==> src/rtl/module_mux_n1_reg.sv <==
// Registered N:1 multiplexer with valid/ready handshakes and manual or round-robin channel grant.
// Define MUX_RR_EN to build round-robin mode and its rotating priority pointer; otherwise mode is ignored.
module module_mux_n1_reg #(
  parameter int unsigned WIDTH = 4,
  parameter int unsigned N_IN  = 4,
  parameter int unsigned SEL_W = $clog2(N_IN)
) (
  input  logic                  clk,
  input  logic                  rst,
  input  logic                  mode,
  input  logic [SEL_W-1:0]      sel,
  input  logic [N_IN*WIDTH-1:0] in_data,
  input  logic [N_IN-1:0]       in_valid,
  output logic [N_IN-1:0]       in_ready,
  output logic [WIDTH-1:0]      out_data,
  output logic                  out_valid,
  input  logic                  out_ready,
  output logic [SEL_W-1:0]      out_sel
);

  localparam int unsigned LAST = N_IN - 1;

  logic [WIDTH-1:0] r_out_data;
  logic             r_out_valid;
  logic [SEL_W-1:0] r_out_sel;

  logic             w_mode;
  logic             w_load_en;
  logic             w_man_vld;
  logic [SEL_W-1:0] w_man_idx;
  logic             w_rr_vld;
  logic [SEL_W-1:0] w_rr_idx;
  logic             w_grant_vld;
  logic [SEL_W-1:0] w_grant_idx;
  logic             w_xfer_in;
  logic [WIDTH-1:0] w_grant_data;

  // Manual grant: sel must name an existing channel that is currently valid.
  always_comb begin
    w_man_vld = 1'b0;
    w_man_idx = sel;
    for (int unsigned k = 0; k < N_IN; k++) begin
      if ((sel == SEL_W'(k)) && in_valid[k]) begin
        w_man_vld = 1'b1;
      end
    end
  end

`ifdef MUX_RR_EN
  logic [SEL_W-1:0] r_ptr;
  logic             w_hi_vld;
  logic [SEL_W-1:0] w_hi_idx;
  logic             w_lo_vld;
  logic [SEL_W-1:0] w_lo_idx;

  assign w_mode = mode;

  // Round-robin: lowest valid index at or above ptr, else lowest valid index overall (wrap).
  always_comb begin
    w_hi_vld = 1'b0;
    w_hi_idx = '0;
    w_lo_vld = 1'b0;
    w_lo_idx = '0;
    for (int unsigned k = LAST + 1; k > 0; k--) begin
      if (in_valid[k-1]) begin
        w_lo_vld = 1'b1;
        w_lo_idx = SEL_W'(k-1);
        if (SEL_W'(k-1) >= r_ptr) begin
          w_hi_vld = 1'b1;
          w_hi_idx = SEL_W'(k-1);
        end
      end
    end
    w_rr_vld = w_lo_vld;
    w_rr_idx = w_hi_vld ? w_hi_idx : w_lo_idx;
  end

  // Pointer advances past the granted channel only on round-robin transfers.
  always_ff @(posedge clk) begin
    if (rst) begin
      r_ptr <= '0;
    end else if (w_xfer_in && w_mode) begin
      if (w_grant_idx == SEL_W'(LAST)) begin
        r_ptr <= '0;
      end else begin
        r_ptr <= w_grant_idx + SEL_W'(1);
      end
    end
  end
`else
  logic w_unused_mode;

  assign w_unused_mode = mode;
  assign w_mode        = 1'b0;
  assign w_rr_vld      = 1'b0;
  assign w_rr_idx      = '0;
`endif

  assign w_grant_vld = w_mode ? w_rr_vld : w_man_vld;
  assign w_grant_idx = w_mode ? w_rr_idx : w_man_idx;
  assign w_load_en   = !r_out_valid || out_ready;
  assign w_xfer_in   = w_load_en && w_grant_vld && !rst;

  // One-hot accept towards the granted channel; all zero when no load can happen.
  always_comb begin
    in_ready = '0;
    for (int unsigned k = 0; k < N_IN; k++) begin
      if (w_xfer_in && (w_grant_idx == SEL_W'(k))) begin
        in_ready[k] = 1'b1;
      end
    end
  end

  always_comb begin
    w_grant_data = '0;
    for (int unsigned k = 0; k < N_IN; k++) begin
      if (w_grant_idx == SEL_W'(k)) begin
        w_grant_data = in_data[k*WIDTH +: WIDTH];
      end
    end
  end

  // Output stage: reload on accept (also while draining), clear valid on a bare drain.
  always_ff @(posedge clk) begin
    if (rst) begin
      r_out_data  <= '0;
      r_out_sel   <= '0;
      r_out_valid <= 1'b0;
    end else if (w_xfer_in) begin
      r_out_data  <= w_grant_data;
      r_out_sel   <= w_grant_idx;
      r_out_valid <= 1'b1;
    end else if (r_out_valid && out_ready) begin
      r_out_valid <= 1'b0;
    end
  end

  assign out_data  = r_out_data;
  assign out_sel   = r_out_sel;
  assign out_valid = r_out_valid;

endmodule

==> config.mk <==
export PLATFORM = asap7
export DESIGN_NAME = module_mux_n1_reg
export DESIGN_NICKNAME = d
export VERILOG_FILES = /design/src/rtl/module_mux_n1_reg.sv
export SDC_FILE = /design/constraint.sdc
export NUM_CORES = 1
export LEC_CHECK = 0
export ABC_CLOCK_PERIOD_IN_PS = 460
export BUFFER_PORTS_ARGS = -buffer_cell BUFx2_ASAP7_75t_R
export CORE_AREA = 2.5 2.5 8.4 8.6
export CORNER = TC
export CTS_BUF_LIST = BUFx16f_ASAP7_75t_R
export DETAILED_ROUTE_END_ITERATION = 10
export DIE_AREA = 0 0 10.9 11.1
export GPL_TIMING_DRIVEN = 0
export SYNTH_ARGS = -nofsm -noshare
export SYNTH_HDL_FRONTEND = slang
export SYNTH_SLANG_ARGS = --single-unit
==> constraint.sdc <==
# times in ps, capacitances in fF
create_clock -name clk -period 460 [get_ports clk]
set_input_delay 23 -clock clk [delete_from_list [all_inputs] [get_ports clk]]
set_output_delay 23 -clock clk [all_outputs]
set_load 5 [all_outputs]
### Word-level counts from Yosys, hierarchy flattened

Cells that the tools add are included.

* flip-flop bits (word level): 7
* input port bits: 26
* logic and storage cells: 36

* equality and inequality tests: 3
* muxes and demuxes: 14
* reductions and logical operators: 16

Operator list (number)
* 4-bit 2-to-1 mux: 4
* 1-bit logical AND: 11
* 1-bit 2-to-1 mux: 10
* 2-bit equality test, second input constant: 2
* 2-bit by 1-bit equality test with 1-bit output, second input constant: 1
* 1-bit zero test: 2
* 2-bit zero test: 1
* 2-bit nonzero test: 1
* 1-bit logical OR: 1

### Depth between registers and ports, before layout

Gate-level depths: netlist (run 1).

* depth in word-level cells: 10
* depth in mapped cells: 6
* depth with buffers taken out: 4

### Worst setup path before layout (run 1)

Ideal clock, no wire load.

* kind: flip-flop to output port
* start point: register r_out_valid (netlist: out_valid)
* end point: output port in_ready[2]
* arrival time: 183.0 ps
* path slack: 254.0 ps
* cell stages (with the launch flop): 4
* buffers on the path: 0
* cell sequence: DFFHQNx1 -> OAI21x1 -> NOR3x1 -> AND3x1

* longest elaborated chain between the ends: 6

Ends and longest elaborated chain
* start: declaration: line 24 `logic r_out_valid;`
* start signal: assignment: line 128 `r_out_valid <= 1'b0;`
* start signal: assignment: line 132 `r_out_valid <= 1'b1;`
* start signal: assignment: line 134 `r_out_valid <= 1'b0;`
* 1-bit zero test: line 101 `assign w_load_en = !r_out_valid || out_ready;`
* 1-bit logical OR: line 101
* 1-bit logical AND (2 in a row): line 102 `assign w_xfer_in = w_load_en && w_grant_vld && !rst;`
* 1-bit logical AND: line 108 `if (w_xfer_in && (w_grant_idx == SEL_W'(k))) begin`
* 1-bit 2-to-1 mux: line 108
* end: declaration: line 14 `output logic [N_IN-1:0] in_ready,`

No other way between the ends.

### Worst setup path after layout (run 1)

* start point: register r_out_valid (netlist: out_valid)
* end point: output port in_ready[3]

The elaborated chain is that of the path after synthesis.

==> key figures, run 1 <==
Outcome
  – Outcome: complete, no violations

Synth
  – Post-synthesis net count: 100
  – Mapped Area: approximately 8.2 µm²
  – Sequential cell area fraction in the yosys report: between 20% and 30%
  – Primary FF master, synth: DFFHQNx1
  – Ys async rst share: 0%
  – Mapped Avg Cell Area: 0.110 µm²
  – Area leader, netlist: DFFHQNx1
  – Largest cells by area after synthesis: DFFHQNx1, OA211x2, INVx1
  – Distinct cell type count after synthesis: 22
  – Area share of the largest cell type after synthesis: about 25%
  – Flops & latches, synth: 7
  – Ys Warns: 1
  – Top cells by count, synth: INVx1, OA211x2, NAND2x1, DFFHQNx1, OAI21x1
  – Most common cell in the netlist: INVx1
  – Mapped Cells: between 70 and 80

Clock tree
  – Htree depth: 1
  – Clk slew on worst S/H paths: about 7 ps
  – Clk buf depth: 2
  – TritonCTS clock tree: done
  – Root buf cell: BUFx16f
  – Clock Sinks: 7
  – Hold_buf cts: 0
  – Post_cts resized: 0
  – Buffer count from post-CTS setup fixing: 0
  – Skew-Pair Late Insertion Delay: between 30 and 40 ps
  – TritonCTS Buffers: 3

GRT
  – GRT Total Usage: 2.39%
  – First-pass GRT wire length: 367 µm
  – Pin count of the biggest net entering global routing: 11
  – Vias in the first global route: ~740
  – Global route total overflow: 0

Cells and area
  – Seq. cell area: just over 2 µm²
  – Ant. Diodes: 0
  – Nets: between 100 and 150
  – Fillers: between 150 and 200
  – Synth-to-Final Area Change: 58.6%
  – Fraction of layout instances using a drive strength above 1: a little over half
  – Final instance area: around 13 µm²
  – Multi-input logic area: approximately 4.8 µm²

Worst setup path
  – CP cell instances: OAI21x1, NOR3x1, AND3x1, BUFx2
  – Worst EP arrival: between 200 and 250 ps
  – R2R Path Start: out_valid$_SDFFE_PP0P_
  – R2R depth: 3
  – Reg2reg end: out_sel[1]$_SDFFE_PP0P_
  – Flop2flop setup slack: approximately 250 ps
  – Startpoint type of the worst setup path: register
  – Critical Path RT: ~440 ps
  – CP Class: register to primary output
  – Crit-path max FO: 8
  – Slowest-stage cell, CP: DFFHQNx1
  – Slowest Stage Delay on Critical Path: roughly 60 ps
  – Setup crit end: in_ready[3]
  – Setup crit start: out_valid$_SDFFE_PP0P_
  – CP endpoint kind: primary output

Timing
  – Worst clock skew: 0.464 ps
  – Period utilization: 58.3%
  – Slew @ Worst Pin: about 74 ps
  – Final hold vios: 0
  – Setup violators final: 0
  – Fin Hold WS: about 6.2 ps
  – Final min period: 268 ps
  – Final WS setup: around 190 ps
  – Slew headroom: 76.7%
  – Fmax: between 3000 and 4000 MHz
  – Setup TNS: 0 ps
  – Unrepaired setup endpoints after global routing: false
  – Final max-slew violation count: 0

Floorplanning
  – Rows: 21
  – Die height: between 10 and 15 µm
  – Initial Utilization: between 20% and 30%
  – Total die area: ~120 µm²
  – DIE WIDTH: roughly 11 µm
  – # IOs: 37
  – Core area: approximately 33 µm²

Placement
  – Pre-CTS setup slack: around 210 ps
  – # port buffers: 35
  – Hpwl dp: between 200 and 250 µm
  – Post-DP Area: between 10 and 15 µm²
  – Gpl congestion: between 0.4 and 0.5

Routing
  – Drt pass-1 iters: 2
  – Drc violations: 0
  – Vias: between 700 and 800
  – Antenna Nets Post-Route: 0
  – Total Wirelength: ~240 µm
  – Via-to-Cell Ratio: 4.58
  – DRT iter0 DRCs: 17
  – Avg WL per Cell: between 1.5 and 2 µm

Min path
  – Min-Delay Path Class: input port to register

Power
  – Lkg Pwr: about 11 nW
  – Pwr Density: ~7800 nW/µm²
  – VDD IR-drop max: approximately 4700 µV

Flow run
  – Max-Cap Viols: 0
registers in the layout, summed over array words and instances, names as in the netlist:
| name | flops |
|---|---|
| out_valid | 1 |
| out_sel | 2 |
| out_data | 4 |
cells by family (layout without fill, tap and decap cells):
kind of cell,after synthesis,count (layout),share of synthesized area [%]
AO/OA/AOI/OAI,20,20,30.5
buffers and inverters,23,62,16.3
flip-flops,7,7,25.0
AND/OR/NAND/NOR,24,24,28.2
power breakdown:
part,total (mW),internal [mW],switching (mW)
logic,0.0237,0.0112,0.0125
registers,0.0218,0.0208,0.000940
clock network,0.0555,0.0453,0.0103
final cells by class:
class                      count  share of cell area, %
clock buffer                   3                   7.43
sequential                     7                   15.8
clock inverter                 1                  0.338
inverter                      19                   6.53
buffer                         4                   3.72
multi-input combinational     44                   37.0
timing repair buffer          35                   19.7
tap                           42                   9.46
worst min path at each step:
stage | from | to | cells past startpoint
after floorplan | rst | out_data[2]$_SDFFE_PP0P_ | 1
after global placement | rst | out_data[2]$_SDFFE_PP0P_ | 2
after detailed placement | rst | out_data[2]$_SDFFE_PP0P_ | 2
after CTS | rst | out_data[2]$_SDFFE_PP0P_ | 2
after global routing | rst | out_data[2]$_SDFFE_PP0P_ | 2
final | rst | out_data[2]$_SDFFE_PP0P_ | 2
cell usage in the layout, fill, tap and decap left out:
cell / instances
OR5x2: 2
OA31x2: 1
AND3x1: 2
BUFx2: 36
BUFx16f: 3
NOR2x1: 2
OR4x1: 1
AND2x2: 1
BUFx4f: 1
OAI22x1: 1
NOR3x1: 1
OR2x2: 4
AOI211x1: 1
AO21x1: 1
DFFHQNx1: 7
OA211x2: 11
OR5x1: 1
BUFx6f: 2
INVx1: 19
NAND2x1: 9
INVx2: 1
OAI21x1: 5
OR3x1: 1
metrics by stage:
| step | utilization [%] | instances | total power, mW |
|---|---|---|---|
| finish | 39.2 | 155 | 0.101 |
| floorplan | - | 74 | 0.0381 |
| CTS | 39.2 | 155 | 0.102 |
| global route | 39.2 | 155 | 0.104 |
| global placement | 36.1 | 151 | 0.0459 |
| detailed placement | 36.1 | 151 | 0.0462 |
critical path, delay by kind of cell, from the launching register on:
family          cells  cell delay, ps
buf+inv             1              27
flops               1              60
compound gates      1              39
simple gates        2              83
layer usage:
layer	global-route usage (%)	up-vias	wire length [µm]	share of wire, %
M7	0	-	0	0
M1	-	325	-	-
M5	1.39	0	11	4.6
M4	2.90	8	51	21
M2	4.46	335	96	40
M3	3.37	42	80	33
M6	0	0	0	0
Note: power is estimated with default switching activity, not from simulation.
==> run 2, diff against run 1 <==
--- a/config.mk
+++ b/config.mk
@@ -5,7 +5,7 @@
 export SDC_FILE = /design/constraint.sdc
 export NUM_CORES = 1
 export LEC_CHECK = 0
-export ABC_CLOCK_PERIOD_IN_PS = 460
+export ABC_CLOCK_PERIOD_IN_PS = 271
 export BUFFER_PORTS_ARGS = -buffer_cell BUFx2_ASAP7_75t_R
 export CORE_AREA = 2.5 2.5 8.4 8.6
 export CORNER = TC
==> constraint.sdc (replaced) <==
# times in ps, capacitances in fF
create_clock -name clk -period 271 [get_ports clk]
set_input_delay 13.55 -clock clk [delete_from_list [all_inputs] [get_ports clk]]
set_output_delay 13.55 -clock clk [all_outputs]
set_load 5 [all_outputs]
==> run 2 against run 1 <==
  * Clock skew about the same
  * Hold slack better by 4.5 ps
  * Cell count up 0.65%
  * Sequential share of layout area down 0.088 points
  * Via count up 0.56%
  * Sequential cell count unchanged
  * Clock power up 70%
  * Die area unchanged
  * First-iteration DRC count unchanged
  * Combinational power up 71%
  * Design area up 0.56%
==> key figures, run 2 (synthesis results as in run 1) <==
Timing
  – Fmax: 3860 MHz
  – Final max-slew violation count: 0 (unchanged)
  – Setup violators final: 0 (unchanged)
  – Period utilization: a little over nine tenths
  – Final min period: 259 ps
  – Final hold vios: 0 (unchanged)
  – Worst clock skew: 0.464 ps (about the same)
  – Unrepaired setup endpoints after global routing: false (unchanged)
  – Setup TNS: 0 ps (unchanged)
  – Slew @ Worst Pin: 74.4 ps (about the same)
  – Slew headroom: 76.7% (about the same)

Placement
  – Inst Count DP: 151 (unchanged)
  – Gpl congestion: 0.459 (unchanged)
  – Hpwl dp: 220 µm (unchanged)
  – # port buffers: 35 (unchanged)

Worst setup path
  – Setup crit start: out_valid$_SDFFE_PP0P_ (unchanged)
  – Worst EP arrival: 245 ps (about the same)
  – Startpoint type of the worst setup path: register (unchanged)
  – Slowest Stage Delay on Critical Path: 60 ps (about the same)
  – CP cell instances: OAI21x1, NOR3x1, AND3x1, BUFx2 (unchanged)
  – Crit-path max FO: 8 (unchanged)
  – CP Class: register to primary output (unchanged)
  – Critical Path RT: 257 ps (was 437 ps)
  – R2R Path Start: out_valid$_SDFFE_PP0P_ (unchanged)
  – CP endpoint kind: primary output (unchanged)
  – Slowest-stage cell, CP: DFFHQNx1 (unchanged)

Cells and area
  – Non-Filler Instances: 156 (was 155)
  – Fillers: 174 (was 176)
  – Seq. cell area: 2.04 µm² (unchanged)
  – Most common cell after layout, fill and taps aside: BUFx2 (unchanged)
  – Ant. Diodes: 0 (unchanged)
  – Largest register FFs: 4 (unchanged)
  – Synth-to-Final Area Change: 59.5% (was 58.6%)
  – Nets: 141 (was 140)
  – Fraction of layout instances using a drive strength above 1: 55.3% (was 54.9%)
  – Multi-input logic area: 4.80 µm² (unchanged)
  – Most frequent cells in the layout: BUFx2, INVx1, OA211x2 (unchanged)

Floorplanning
  – DIE WIDTH: 10.9 µm (unchanged)
  – Core area: 33.1 µm² (unchanged)
  – Die height: 11.1 µm (unchanged)
  – Rows: 21 (unchanged)
  – Total die area: 121 µm² (unchanged)
  – Initial Utilization: 24.7% (unchanged)
  – # IOs: 37 (unchanged)

Routing
  – Drt pass-1 iters: 2 (unchanged)
  – Total Wirelength: 240 µm (unchanged)
  – DRT iter0 DRCs: 17 (unchanged)
  – Drc violations: 0 (unchanged)
  – Vias: 714 (was 710)
  – Avg WL per Cell: 1.54 µm (was 1.55 µm)
  – Via-to-Cell Ratio: 4.58 (about the same)
  – Antenna Nets Post-Route: 0 (unchanged)

Flow run
  – Max-Cap Viols: 0 (unchanged)

GRT
  – GRT Total Usage: 2.39% (unchanged)
  – Vias in the first global route: 744 (was 741)
  – First-pass GRT wire length: 367 µm (unchanged)
  – Global route total overflow: 0 (unchanged)
  – Pin count of the biggest net entering global routing: 11 (unchanged)

Clock tree
  – TritonCTS clock tree: done (unchanged)
  – Buffer count from post-CTS setup fixing: 0 (unchanged)
  – TritonCTS Buffers: 3 (unchanged)
  – Skew-Pair Late Insertion Delay: 34 ps (about the same)
  – Clk slew on worst S/H paths: 7 ps (about the same)
  – Htree depth: 1 (unchanged)
  – Clock Sinks: 7 (unchanged)
  – Clk buf depth: 2 (unchanged)
  – Root buf cell: BUFx16f (unchanged)

Power
  – Logic pwr share: 23.6% (was 23.5%)
  – Pint: 131 µW (was 77.3 µW)
  – Lkg Pwr: 11.0 nW (was 10.9 nW)
  – Pwr Density: 13200 nW/µm² (was 7800 nW/µm²)
  – Sequential Power Share: 21.5% (about the same)
  – Psw: 40.3 µW (was 23.7 µW)
  – VDD IR-drop max: 7960 µV (was 4690 µV)
  – Clk pwr share: 54.9% (was 55.0%)
  – Switching part of the total: 23.5% (was 23.4%)

Min path
  – Worst hold path startpoint: out_ready (was rst)
  – Min-Delay Path Class: input port to register (unchanged)

Outcome
  – Outcome: complete, no violations (unchanged)
## run 2: cell types whose count changed in the layout (fill, tap and decap cells not counted), sizes merged
| cell | previous run | this run |
|---|---|---|
| BUF | 42 | 43 |
## run 2: worst paths after layout
kind                              end  slack [ps]  depth (start not counted)
max                       in_ready[3]          12                          4
min            out_valid$_SDFFE_PP0P_          11                          3
min reg2reg  out_data[3]$_SDFFE_PP0P_          70                          2
max reg2reg   out_sel[1]$_SDFFE_PP0P_          65                          3
## run 2: worst max-delay path, delay by kind of cell (launching register included)
| family | cells | cell delay, ps |
|---|---|---|
| AND/OR/NAND/NOR | 2 | 83 |
| flip-flops | 1 | 60 |
| AO/OA/AOI/OAI | 1 | 39 |
| buffers and inverters | 1 | 27 |
## run 2: cell type report
class	instances	share of cell area (%)
buffer	4	3.70
clock buffer	3	7.39
clock inverter	1	0.336
inverter	19	6.49
multi-input combinational	44	36.8
sequential	7	15.7
tap	42	9.41
timing repair buffer	36	20.2
## run 2: power by group through the flow
| stage | Combinational [mW] | Sequential [mW] | Clock [mW] |
|---|---|---|---|
| after floorplan | 0.0273 | 0.0372 | 0 |
| after global placement | 0.0405 | 0.0374 | 0 |
| after detailed placement | 0.0409 | 0.0375 | 0 |
| after CTS | 0.0413 | 0.0370 | 0.0950 |
| after global routing | 0.0428 | 0.0371 | 0.0969 |
| final | 0.0405 | 0.0369 | 0.0943 |
## run 2: what timing repair did
action	4_1_cts	5_1_grt
endpoints found under the setup margin	0	0
hold buffers	1	0
endpoints found under the hold margin	1	0
gates resized for setup	0	0
## run 2: metal layers
| metal | wire [µm] | global-route usage [%] | part of all wire [%] | vias to the layer above |
|---|---|---|---|---|
| M1 | - | - | - | 327 |
| M2 | 96 | 4.46 | 40 | 337 |
| M3 | 81 | 3.37 | 34 | 42 |
| M4 | 51 | 2.90 | 21 | 8 |
| M5 | 11 | 1.39 | 4.6 | 0 |
| M6 | 0 | 0 | 0 | 0 |
| M7 | 0 | 0 | 0 | - |
## run 2: stage by stage
step	worst slack [ps]	util, %	cell area, µm²	total power, mW	hold slack [ps]
3_5_place_dp	40.4	36.1	11.9	0.0784	32.9
4_1_cts	11.0	39.4	13.0	0.173	10.5
5_1_grt	2.22	39.4	13.0	0.177	11.2
2_1_floorplan	74.4	-	8.16	0.0646	9.24
3_3_place_gp	41.5	36.1	11.9	0.0779	32.7
6_report	12.1	39.4	13.0	0.172	10.7
==> run 3, diff against run 2 <==
--- a/config.mk
+++ b/config.mk
@@ -9,10 +9,10 @@
 export BUFFER_PORTS_ARGS = -buffer_cell BUFx2_ASAP7_75t_R
 export CORE_AREA = 2.5 2.5 8.4 8.6
 export CORNER = TC
-export CTS_BUF_LIST = BUFx16f_ASAP7_75t_R
 export DETAILED_ROUTE_END_ITERATION = 10
 export DIE_AREA = 0 0 10.9 11.1
 export GPL_TIMING_DRIVEN = 0
+export SETUP_SLACK_MARGIN = 50.0
 export SYNTH_ARGS = -nofsm -noshare
 export SYNTH_HDL_FRONTEND = slang
 export SYNTH_SLANG_ARGS = --single-unit
==> run 3 against run 2 <==
  * Sequential power is 1% lower
  * First-iteration DRC count is 5.9% higher
  * Clock skew is 1.2 ps higher
  * Total power is 39% lower
  * Non-clock buffer count is 3 higher
  * Largest cell class unchanged
  * Highest routed layer unchanged
==> key figures, run 3 (synthesis results as in run 1) <==
Cells and area
  – Most common cell after layout, fill and taps aside: BUFx2 (unchanged)
  – Most frequent cells in the layout: BUFx2, INVx1, OA211x2 (unchanged)
  – Final instance area: 12.7 µm² (was 13.0 µm²)
  – Nets: 144 (was 141)
  – Largest register FFs: 4 (unchanged)
  – Ant. Diodes: 0 (unchanged)
  – Finished Core Util: 38.5% (was 39.4%)
  – Synth-to-Final Area Change: 55.9% (was 59.5%)
  – Fraction of layout instances using a drive strength above 1: 58.1% (was 55.3%)
  – Non-Filler Instances: 159 (was 156)

GRT
  – Grt peak-use layer: M2 (unchanged)
  – Vias in the first global route: 745 (was 744)
  – GRT Total Usage: 2.43% (was 2.39%)
  – M3 usage: 3.42% (was 3.37%)
  – First-pass GRT wire length: 369 µm (was 367 µm)
  – Grt M2 use: 4.40% (was 4.46%)
  – Pin count of the biggest net entering global routing: 11 (unchanged)
  – Global route total overflow: 0 (unchanged)
  – Routing usage on M4: 2.90% (unchanged)

Routing
  – Antenna Nets Post-Route: 0 (unchanged)
  – Total Wirelength: 242 µm (was 240 µm)
  – Via-to-Cell Ratio: 4.60 (was 4.58)
  – Drt pass-1 iters: 2 (unchanged)
  – Vias: 731 (was 714)
  – Drc violations: 0 (unchanged)
  – DRT iter0 DRCs: 18 (was 17)
  – Avg WL per Cell: 1.52 µm (was 1.54 µm)

Clock tree
  – Root buf cell: BUFx2 (was BUFx16f)
  – Clk buf depth: 2 (unchanged)
  – TritonCTS Buffers: 3 (unchanged)
  – Skew-Pair Late Insertion Delay: 36 ps (was 34 ps)
  – Clk slew on worst S/H paths: 14 ps (was 7 ps)
  – TritonCTS clock tree: done (unchanged)
  – Htree depth: 1 (unchanged)
  – Clock Sinks: 7 (unchanged)

Placement
  – Gpl congestion: 0.459 (unchanged)
  – Post-DP Area: 11.9 µm² (unchanged)
  – Hpwl dp: 220 µm (unchanged)
  – Pre-CTS setup slack: 40.4 ps (unchanged)
  – # port buffers: 35 (unchanged)
  – Inst Count DP: 151 (unchanged)

Power
  – Pwr Density: 8240 nW/µm² (was 13200 nW/µm²)
  – Lkg Pwr: 10.2 nW (was 11.0 nW)
  – VDD IR-drop max: 3850 µV (was 7960 µV)
  – Final Power: 105 µW (was 172 µW)

Floorplanning
  – Rows: 21 (unchanged)
  – DIE WIDTH: 10.9 µm (unchanged)
  – Core area: 33.1 µm² (unchanged)
  – # IOs: 37 (unchanged)
  – Die height: 11.1 µm (unchanged)
  – Total die area: 121 µm² (unchanged)
  – Initial Utilization: 24.7% (unchanged)

Timing
  – Slew headroom: 85.6% (was 76.7%)
  – Fmax: 4660 MHz (was 3860 MHz)
  – Worst clock skew: 1.62 ps (was 0.464 ps)
  – Slew @ Worst Pin: 46.1 ps (was 74.4 ps)
  – Setup violators final: 0 (unchanged)
  – Final hold vios: 0 (unchanged)
  – Setup TNS: 0 ps (unchanged)
  – Final min period: 215 ps (was 259 ps)
  – Final max-slew violation count: 0 (unchanged)
  – Unrepaired setup endpoints after global routing: true (was false)
  – Final WS setup: 56.5 ps (was 12.1 ps)
  – Period utilization: 79.2% (was 95.5%)
  – Fin Hold WS: 6.31 ps (was 10.7 ps)

Flow run
  – Max-Cap Viols: 0 (unchanged)

Worst setup path
  – Startpoint type of the worst setup path: register (unchanged)
  – Worst EP arrival: 201 ps (was 245 ps)
  – CP endpoint kind: primary output (unchanged)
  – CP Class: register to primary output (unchanged)
  – Crit-path max FO: 3 (was 8)
  – Setup crit start: out_valid$_SDFFE_PP0P_ (unchanged)
  – Critical Path RT: 257 ps (about the same)
  – R2R Path Start: out_valid$_SDFFE_PP0P_ (unchanged)

Min path
  – Worst hold path startpoint: out_ready (unchanged)
  – Min-Delay Path Class: input port to register (unchanged)

Outcome
  – Outcome: complete, no violations (unchanged)
## run 3: path summary, 6_finish.rpt
check,to,slack (ps),cells after the start
max,in_ready[1],56,4
min,out_valid$_SDFFE_PP0P_,6,3
max reg2reg,out_data[3]$_SDFFE_PP0P_,82,4
min reg2reg,out_data[0]$_SDFFE_PP0P_,69,2
## run 3: timing repair
item / CTS / global route
resized for setup: 1 / 2
endpoints found under the hold margin: 1 / 0
pin swaps: 2 / 3
setup buffers: 3 / 0
hold buffers: 1 / 0
endpoints found under the setup margin: 4 / 2
## run 3: layer usage
metal  wire, µm  share of wire (%)
M5           12                5.0
M3           84                 35
M6            0                  0
M7            0                  0
M4           50                 21
M2           95                 39
## run 3: cell type report
| cell class | instances | area, µm² |
|---|---|---|
| tap | 42 | 1.22 |
| buffer | 4 | 0.481 |
| sequential | 7 | 2.04 |
| fill | 174 | 20.3 |
| multi-input combinational | 44 | 4.93 |
| clock buffer | 4 | 0.292 |
| inverter | 19 | 0.846 |
| timing repair buffer | 39 | 2.92 |
## run 3: power breakdown
group	internal, mW	switching (mW)
Combinational	0.0208	0.0222
Clock	0.0148	0.0106
Sequential	0.0350	0.00143
## run 3: critical path, cell delays in order (launching register included)
cell and delay, ps:
DFFHQNx1 58, OAI21x1 23, OR3x1 43, NOR2x1 14, BUFx3 25
